## config.mk

```make
export PLATFORM = ihp-sg13g2
export DESIGN_NAME = branch_predictor
export DESIGN_NICKNAME = d
export VERILOG_FILES = /design/src/rtl/branch_predictor_pkg.sv /design/src/rtl/branch_predictor_sat_counter.sv /design/src/rtl/branch_predictor.sv
export SDC_FILE = /design/constraint.sdc
export NUM_CORES = 2
export LEC_CHECK = 0
export BUFFER_PORTS_ARGS = -buffer_cell sg13g2_buf_2
export CORE_ASPECT_RATIO = 1.5
export CORE_MARGIN = 20
export CORE_UTILIZATION = 50
export CTS_CLUSTER_DIAMETER = 100
export DETAILED_ROUTE_END_ITERATION = 12
export HOLD_SLACK_MARGIN = 0.06
export PLACE_DENSITY_LB_ADDON = 0.3
export SLEW_MARGIN = 20
export SYNTH_ARGS = -nofsm -noshare
export SYNTH_HDL_FRONTEND = slang
export SYNTH_HIERARCHICAL = 1
export SYNTH_SLANG_ARGS = --single-unit
```

## constraint.sdc

```tcl
create_clock -name clk -period 3.68 [get_ports clk]
set_input_delay 0.368 -clock clk [delete_from_list [all_inputs] [get_ports clk]]
set_output_delay 0.368 -clock clk [all_outputs]
set_load 0.1 [all_outputs]
```

## src/rtl/branch_predictor_pkg.sv

```systemverilog
// Shared constants and width helpers for the branch predictor slice.
package bp_pkg;

  function automatic int clog2(input int value);
    int r;
    r = 0;
    for (int p = 1; p < value; p = p * 2) r++;
    return r;
  endfunction

  function automatic int satMax(input int w);
    return (1 << w) - 1;
  endfunction

  function automatic int weakNt(input int w);
    return (1 << (w - 1)) - 1;
  endfunction

  function automatic int weakT(input int w);
    return 1 << (w - 1);
  endfunction

endpackage

```

## src/rtl/branch_predictor_sat_counter.sv

```systemverilog
// Saturating up/down counter; load has priority over inc, inc over dec.
module sat_counter
  import bp_pkg::*;
#(
  parameter int CNT_W   = 2,
  parameter int RST_VAL = 1
) (
  input  logic             clk,
  input  logic             rst_n,
  input  logic             inc,
  input  logic             dec,
  input  logic             load,
  input  logic [CNT_W-1:0] loadVal,
  output logic [CNT_W-1:0] cnt,
  output logic             msb
);

  localparam logic [CNT_W-1:0] MAX_VAL = CNT_W'(satMax(CNT_W));

  logic [CNT_W-1:0] cnt_r;

  // counter state with saturation at both ends
  always_ff @(posedge clk or negedge rst_n) begin
    if (!rst_n) begin
      cnt_r <= CNT_W'(RST_VAL);
    end else if (load) begin
      cnt_r <= loadVal;
    end else if (inc && (cnt_r != MAX_VAL)) begin
      cnt_r <= cnt_r + CNT_W'(1);
    end else if (dec && (cnt_r != {CNT_W{1'b0}})) begin
      cnt_r <= cnt_r - CNT_W'(1);
    end else begin
      cnt_r <= cnt_r;
    end
  end

  assign cnt = cnt_r;
  assign msb = cnt_r[CNT_W-1];

endmodule

```

## src/rtl/branch_predictor.sv

```systemverilog
// Direct-mapped BTB with per-entry saturating direction counters.
module branch_predictor
  import bp_pkg::*;
#(
  parameter int ENTRIES = 16,
  parameter int CNT_W   = 2,
  parameter int ADDR_W  = 32
) (
  input  logic              clk,
  input  logic              rst_n,
  input  logic [ADDR_W-1:0] lookup_pc,
  output logic              pred_taken,
  output logic [ADDR_W-1:0] pred_target,
  input  logic              update_valid,
  input  logic [ADDR_W-1:0] update_pc,
  input  logic              update_taken,
  input  logic [ADDR_W-1:0] update_target,
  input  logic              update_pred_taken,
  input  logic [ADDR_W-1:0] update_pred_target,
  input  logic              flush_all,
  output logic              mispredict,
  output logic [31:0]       mispredict_cnt
);

  localparam int IDX_W = clog2(ENTRIES);
  localparam int TAG_W = ADDR_W - IDX_W - 2;

  logic              valid_r  [ENTRIES];
  logic [TAG_W-1:0]  tag_r    [ENTRIES];
  logic [ADDR_W-1:0] target_r [ENTRIES];
  logic [CNT_W-1:0]  cntVal_s [ENTRIES];
  logic              cntMsb_s [ENTRIES];
  logic [31:0]       mispredictCnt_r;

  logic [IDX_W-1:0] lkIdx_s, updIdx_s;
  logic [TAG_W-1:0] lkTag_s, updTag_s;
  logic             lkHit_s, updHit_s, doUpd_s, alloc_s;

  assign lkIdx_s  = lookup_pc[IDX_W+1:2];
  assign lkTag_s  = lookup_pc[ADDR_W-1:IDX_W+2];
  assign updIdx_s = update_pc[IDX_W+1:2];
  assign updTag_s = update_pc[ADDR_W-1:IDX_W+2];

  // lookup, update decode and mispredict detection
  always_comb begin
    lkHit_s     = valid_r[lkIdx_s] && (tag_r[lkIdx_s] == lkTag_s);
    updHit_s    = valid_r[updIdx_s] && (tag_r[updIdx_s] == updTag_s);
    // flush suppresses every table change on its edge
    doUpd_s     = update_valid && !flush_all;
    alloc_s     = doUpd_s && !updHit_s && update_taken;
    pred_taken  = lkHit_s && cntMsb_s[lkIdx_s];
    if (pred_taken) begin
      pred_target = target_r[lkIdx_s];
    end else begin
      pred_target = lookup_pc + ADDR_W'(4);
    end
    mispredict  = update_valid && ((update_taken != update_pred_taken) ||
                  (update_taken && (update_target != update_pred_target)));
  end

  for (genvar i = 0; i < ENTRIES; i++) begin : gEntry
    logic sel_s;
    assign sel_s = (updIdx_s == IDX_W'(i));

    sat_counter #(.CNT_W(CNT_W), .RST_VAL(weakNt(CNT_W))) uCnt (
      .clk     (clk),
      .rst_n   (rst_n),
      .inc     (doUpd_s && updHit_s && sel_s && update_taken),
      .dec     (doUpd_s && updHit_s && sel_s && !update_taken),
      .load    (alloc_s && sel_s),
      .loadVal (CNT_W'(weakT(CNT_W))),
      .cnt     (cntVal_s[i]),
      .msb     (cntMsb_s[i])
    );

    // valid, tag and target storage for this entry
    always_ff @(posedge clk or negedge rst_n) begin
      if (!rst_n) begin
        valid_r[i]  <= 1'b0;
        tag_r[i]    <= {TAG_W{1'b0}};
        target_r[i] <= {ADDR_W{1'b0}};
      end else if (flush_all) begin
        valid_r[i]  <= 1'b0;
      end else if (doUpd_s && sel_s && update_taken) begin
        valid_r[i]  <= 1'b1;
        tag_r[i]    <= updTag_s;
        target_r[i] <= update_target;
      end else begin
        valid_r[i]  <= valid_r[i];
      end
    end
  end

  // saturating mispredict statistics
  always_ff @(posedge clk or negedge rst_n) begin
    if (!rst_n) begin
      mispredictCnt_r <= 32'd0;
    end else if (mispredict && (mispredictCnt_r != 32'hFFFF_FFFF)) begin
      mispredictCnt_r <= mispredictCnt_r + 32'd1;
    end else begin
      mispredictCnt_r <= mispredictCnt_r;
    end
  end

  assign mispredict_cnt = mispredictCnt_r;

endmodule

```

=== Word-level counts from Yosys, hierarchy flattened ===
Index checks and enable logic that the tools add are counted.

* Register bits: 1008
* Bits of input ports: 134
* Output and inout bits: 66
* Logic and storage cells: 446

* $add $sub $neg: 34
* Order comparisons: 2
* Equal/unequal tests: 36
* Multiplexer cells: 99
* Bitwise logic cells: 3
* Reductions and logical operators: 207

{| class="wikitable"
|+ Operator list
! cell !! number
|-
| binary-select mux 26 bit (select 4 bit) || 2
|-
| logical AND 1 bit || 138
|-
| binary-select mux 32 bit (select 4 bit) || 1
|-
| 2-to-1 mux 26 bit || 4
|-
| 2-to-1 mux 2 bit || 48
|-
| 2-to-1 mux 32 bit || 3
|-
| nonzero test 2 bit || 32
|-
| == test 26 bit || 2
|-
| nonzero test 3 bit || 16
|-
| 2-to-1 mux 1 bit || 38
|-
| adder 2 x 1 -> 2 bit (second input constant) || 16
|-
| adder 32 x 1 -> 32 bit (second input constant) || 1
|-
| adder 32 x 3 -> 32 bit (second input constant) || 1
|-
| == test 4 bit (second input constant) || 8
|-
| inequality test 2 bit (second input constant) || 16
|-
| inequality test 32 bit || 1
|-
| inequality test 32 bit (second input constant) || 1
|-
| AND reduction 2 bit || 16
|-
| subtractor 2 x 1 -> 2 bit (second input constant) || 16
|-
| == test 4 x 3 -> 1 bit (second input constant) || 4
|-
| binary-select mux 1 bit (select 4 bit) || 3
|-
| >= comparator 5 bit (second input constant) || 2
|-
| NOT 4 -> 5 bit || 2
|-
| == test 4 x 2 -> 1 bit (second input constant) || 2
|-
| other kinds (6) || 8
|}

=== Depth between registers and ports, before layout ===
* Word-level depth: 13
* Gate-level depth with buffers: 17
* Gate-level depth less buffers: 11

=== Modules after synthesis ===
The synthesis kept the hierarchy.

{| class="wikitable"
|+ By module, submodules not included
! module !! instances !! cells each !! area each (um^2) !! sequential area each (um^2)
|-
| branch_predictor || 1 || 3348 || 91188.0 || 47813.1
|-
| sat_counter || 16 || 16 || 219.5 || 98.0
|}

=== Worst setup path before layout ===
Ideal clock, no wire load.

* Kind: input to output
* From: input lookup_pc[2]
* To: output pred_target[10]
* Data arrival time: 2133 ps
* Data required time: 3312 ps
* Setup slack: 1179 ps
* Stages: 12
* Cell sequence: buf_8 > buf_4 > mux4_1 > mux2_1 > xor2_1 > nor4_1 > a21oi_1 > nor4_1 > nand4_1 > buf_4 > buf_8 > mux2_1

* Cells in the longest elaborated chain, start to end: 8
* Elaborated cells on any way between the ends: 18
* Those cells by class: add/sub (1); eq/ne (1); mux (13); bitwise (1); reduce/logical (2)

{| class="wikitable"
|+ Ends and longest elaborated chain
! what !! RTL line !! text
|-
| from (decl) || branch_predictor.sv:11 || <nowiki>input logic [ADDR_W-1:0] lookup_pc,</nowiki>
|-
| NOT 4 -> 5 bit (implied by the code) || branch_predictor.sv:46, branch_predictor.sv:51, branch_predictor.sv:53 ||
|-
| binary-select mux 26 bit (select 4 bit) || branch_predictor.sv:46 || <nowiki>lkHit_s = valid_r[lkIdx_s] && (tag_r[lkIdx_s] == lkTag_s);</nowiki>
|-
| 2-to-1 mux 26 bit (implied by the code) (2 in series) || branch_predictor.sv:46 ||
|-
| == test 26 bit || branch_predictor.sv:46 ||
|-
| logical AND 1 bit || branch_predictor.sv:46 ||
|-
| logical AND 1 bit || branch_predictor.sv:51 || <nowiki>pred_taken = lkHit_s && cntMsb_s[lkIdx_s];</nowiki>
|-
| 2-to-1 mux 32 bit (*) || branch_predictor.sv:52 || <nowiki>if (pred_taken) begin</nowiki>
|-
| to (decl) || branch_predictor.sv:13 || <nowiki>output logic [ADDR_W-1:0] pred_target,</nowiki>
|}

Mark *: on every way between the ends. The rest lies on a longest branch, timed or not. The select of a mux whose other input is x is not followed.

=== Worst setup path in the final report ===
* From: input lookup_pc[3]
* To: output pred_target[7]

The elaborated chain is that of the path after synthesis.

==> summary.md <==
| Metric | Value |
|---|---|
| Hpwl dp | between 150000 and 200000 µm |
| Final Hold Fails | 0 |
| N_taps | 0 |
| First-pass GRT wire length | between 200000 and 300000 µm |
| Startpoint Class | primary input |
| Crit Path Class | in2out |
| Grt ovf | 0 |
| Status | finished, violations left |
| Mapped Cells | approximately 3600 |
| Final WL | about 210000 µm |
| Vias | 32200 |
| Area growth, synth to finish | 13.3% |
| FF-to-FF Start | tag_r[45] |
| Root Buffer | buf_16 |
| Synthesis Warnings | 19 |
| Clock tree buffer depth | 4 |
| Failing checks | max-fanout violations |
| Die height | roughly 570 µm |
| # port buffers | 197 |
| Worst-skew pair later-pin latency | roughly 0.42 ns |
| Num CTS Buffers | 176 |
| Iter 0 DRT Violations | roughly 1900 |
| H-tree depth | 5 |
| R2r worst-path depth | 16 |
| Placer Congestion | roughly 0.52 |
| Reg2reg end | gEntry[4].uCnt/cnt[0] |
| First-pass DRT Iterations | 4 |
| Hold Path End | target_r[363] |
| Max Freq | 284 MHz |
| Worst-path fanout max | 8 |
| GR Util All Layers | 0.116 |
| Critical Path RT | between 3 and 4 ns |
| Die width | between 300 and 400 µm |
| Metal4 WL | between 5000 and 6000 µm |
| Tcrit/Tclk final | 0.956 |
| Fin area | about 110000 µm² |
| Area after DPL | a little under 100000 µm² |
| DRC Markers | 0 |
| Syn Std Cell Area | roughly 95000 µm² |
| Slew HR | 0.696 |
| # IOs | 200 |
| Setup crit end kind | output pin |
| Setup violations, final | 0 |
| Layout cell share with drive strength beyond 1 | 0.117 |
| Clk slew on worst S/H paths | ~0.020 ns |
| Unrepaired setup endpoints after global routing | no |
| Final Critical Period | about 3.5 ns |
| Max-cap violations | 0 |
| Core area | 188000 µm² |
| Wl on Metal2 | 110000 µm |
| Crit-path leading delay family | buffers and inverters |
| Synthesized area per cell | approximately 26 µm² |
| Post-layout nets | around 4400 |
| Std cell rows | between 100 and 150 |
| Slew at the pin with the worst max-slew slack | 0.761 ns |
| Cell Chain, Critical Path | buf_2, buf_8, buf_1, buf_1, nand3_1, nand4_1, nand4_1, or4_1, nor4_1, nand4_1, buf_2, buf_4, buf_1, mux2_1, buf_16 |
| Wire length on Metal3 | a little over 90000 µm |
| Avg Vias per Cell | approximately 7.6 |
| PwrDens | 288 nW/µm² |
| WL per Instance | 48.6 µm |
| Worst R2R Setup Slack | slightly above 0.8 ns |
| Total Die Area | 226000 µm² |
| Hold Crit Start | update_target[11] |
| Number of global-route vias before repair | roughly 34000 |
| Starting Density | 0.504 |
| Crit path buf inv count | 8 |
| Slowest stage delay, CP | between 0.2 and 0.3 ns |
| Peak supply drop | approximately 0.013 V |
| Post-route ant nets | 0 |
| Clock skew after layout | between 0.015 and 0.02 ns |
| Min-delay worst type | in2reg |
| Highest-delay cell along the critical path | or4_1 |
| Worst setup path start | lookup_pc[3] |
| Crit path DAT | between 3 and 4 ns |
| Static leakage | between 5000 and 6000 nW |
| Largest net degree at the start of global routing | 17 |
| Hold depth | 2 |
| Initial antenna violation count | 2 |
| Setup TNS | 0 ns |
| CTS tree | done |
| Clock sink count | between 1000 and 1500 |
| Final Max Slew Viols | 0 |
| Cts repair resizes | 0 |
| Max-fanout violation count | 2 |
sequential cells by signal (all words and copies together), names as in the netlist:
register	cells
target_r	512
tag_r	416
gEntry.uCnt/cnt	32
mispredict_cnt	32
valid_r	16
routing by layer:
| metal | GRT usage | share of wire |
|---|---|---|
| Metal5 | 0.000181 | 0.00066 |
| Metal4 | 0.00517 | 0.028 |
| Metal3 | 0.186 | 0.44 |
| Metal2 | 0.284 | 0.53 |
cell type report:
| class | instances | area [µm²] |
|---|---|---|
| Fill cell | 8768 | 80500 |
| Sequential cell | 1008 | 49400 |
| Multi-Input combinational cell | 2118 | 40900 |
| Timing Repair Buffer | 866 | 8350 |
| Clock buffer | 177 | 8030 |
| Inverter | 55 | 307 |
| Tie cell | 32 | 232 |
| Clock inverter | 2 | 21.8 |
| Antenna cell | 1 | 5.44 |
worst max-delay path by stage:
stage | end | slack, ns | cells after the start
3_5_place_dp | gEntry[4].uCnt/cnt[0] | 0.13 | 18
4_1_cts | pred_target[5] | 0.15 | 14
6_report | pred_target[7] | 0.16 | 15
3_3_place_gp | pred_target[5] | 0.18 | 14
5_1_grt | pred_target[5] | 0.05 | 15
2_1_floorplan | pred_target[10] | 1.18 | 12
stage by stage:
| stage | setup slack, ns | utilization | instances | hold slack, ns | total power, mW |
|---|---|---|---|---|---|
| floorplan | 1.18 | - | 3618 | 0.277 | 19.5 |
| global placement | 0.184 | 0.528 | 4071 | 0.278 | 20.5 |
| detailed placement | 0.129 | 0.528 | 4071 | 0.284 | 20.5 |
| CTS | 0.145 | 0.571 | 4251 | 0.0611 | 30.9 |
| global route | 0.0459 | 0.571 | 4258 | 0.0601 | 31.6 |
| finish | 0.161 | 0.571 | 4259 | 0.179 | 30.9 |
where the power goes:
part | internal [mW] | switching (mW)
Combinational | 1.79 | 1.35
Clock | 7.00 | 3.43
Sequential | 16.7 | 0.596
cells in the final DEF (no fill, tap or decap), types with 11 or more instances in the layout:
| master | instances |
|---|---|
| buf_1 | 545 |
| nor4_1 | 24 |
| nor2_1 | 74 |
| nor2b_1 | 24 |
| buf_8 | 11 |
| xor2_1 | 58 |
| tiehi | 16 |
| a21oi_1 | 27 |
| nand2b_1 | 55 |
| nor3_1 | 27 |
| nand3_1 | 34 |
| buf_4 | 14 |
| nand2_1 | 68 |
| mux4_1 | 388 |
| and2_1 | 29 |
| a22oi_1 | 19 |
| inv_1 | 53 |
| tielo | 16 |
| buf_16 | 210 |
| dfrbpq_1 | 1008 |
| a21o_1 | 34 |
| xnor2_1 | 91 |
| o21ai_1 | 60 |
| nand4_1 | 29 |
| mux2_1 | 1044 |
| buf_2 | 256 |
timing repair:
action,4_1_cts,5_1_grt
setup endpoints to repair,0,8
hold buffers,1,6
setup buffers,0,1
endpoints found under the hold margin,2,6
No activity file was read; power rests on OpenSTA's default activity.
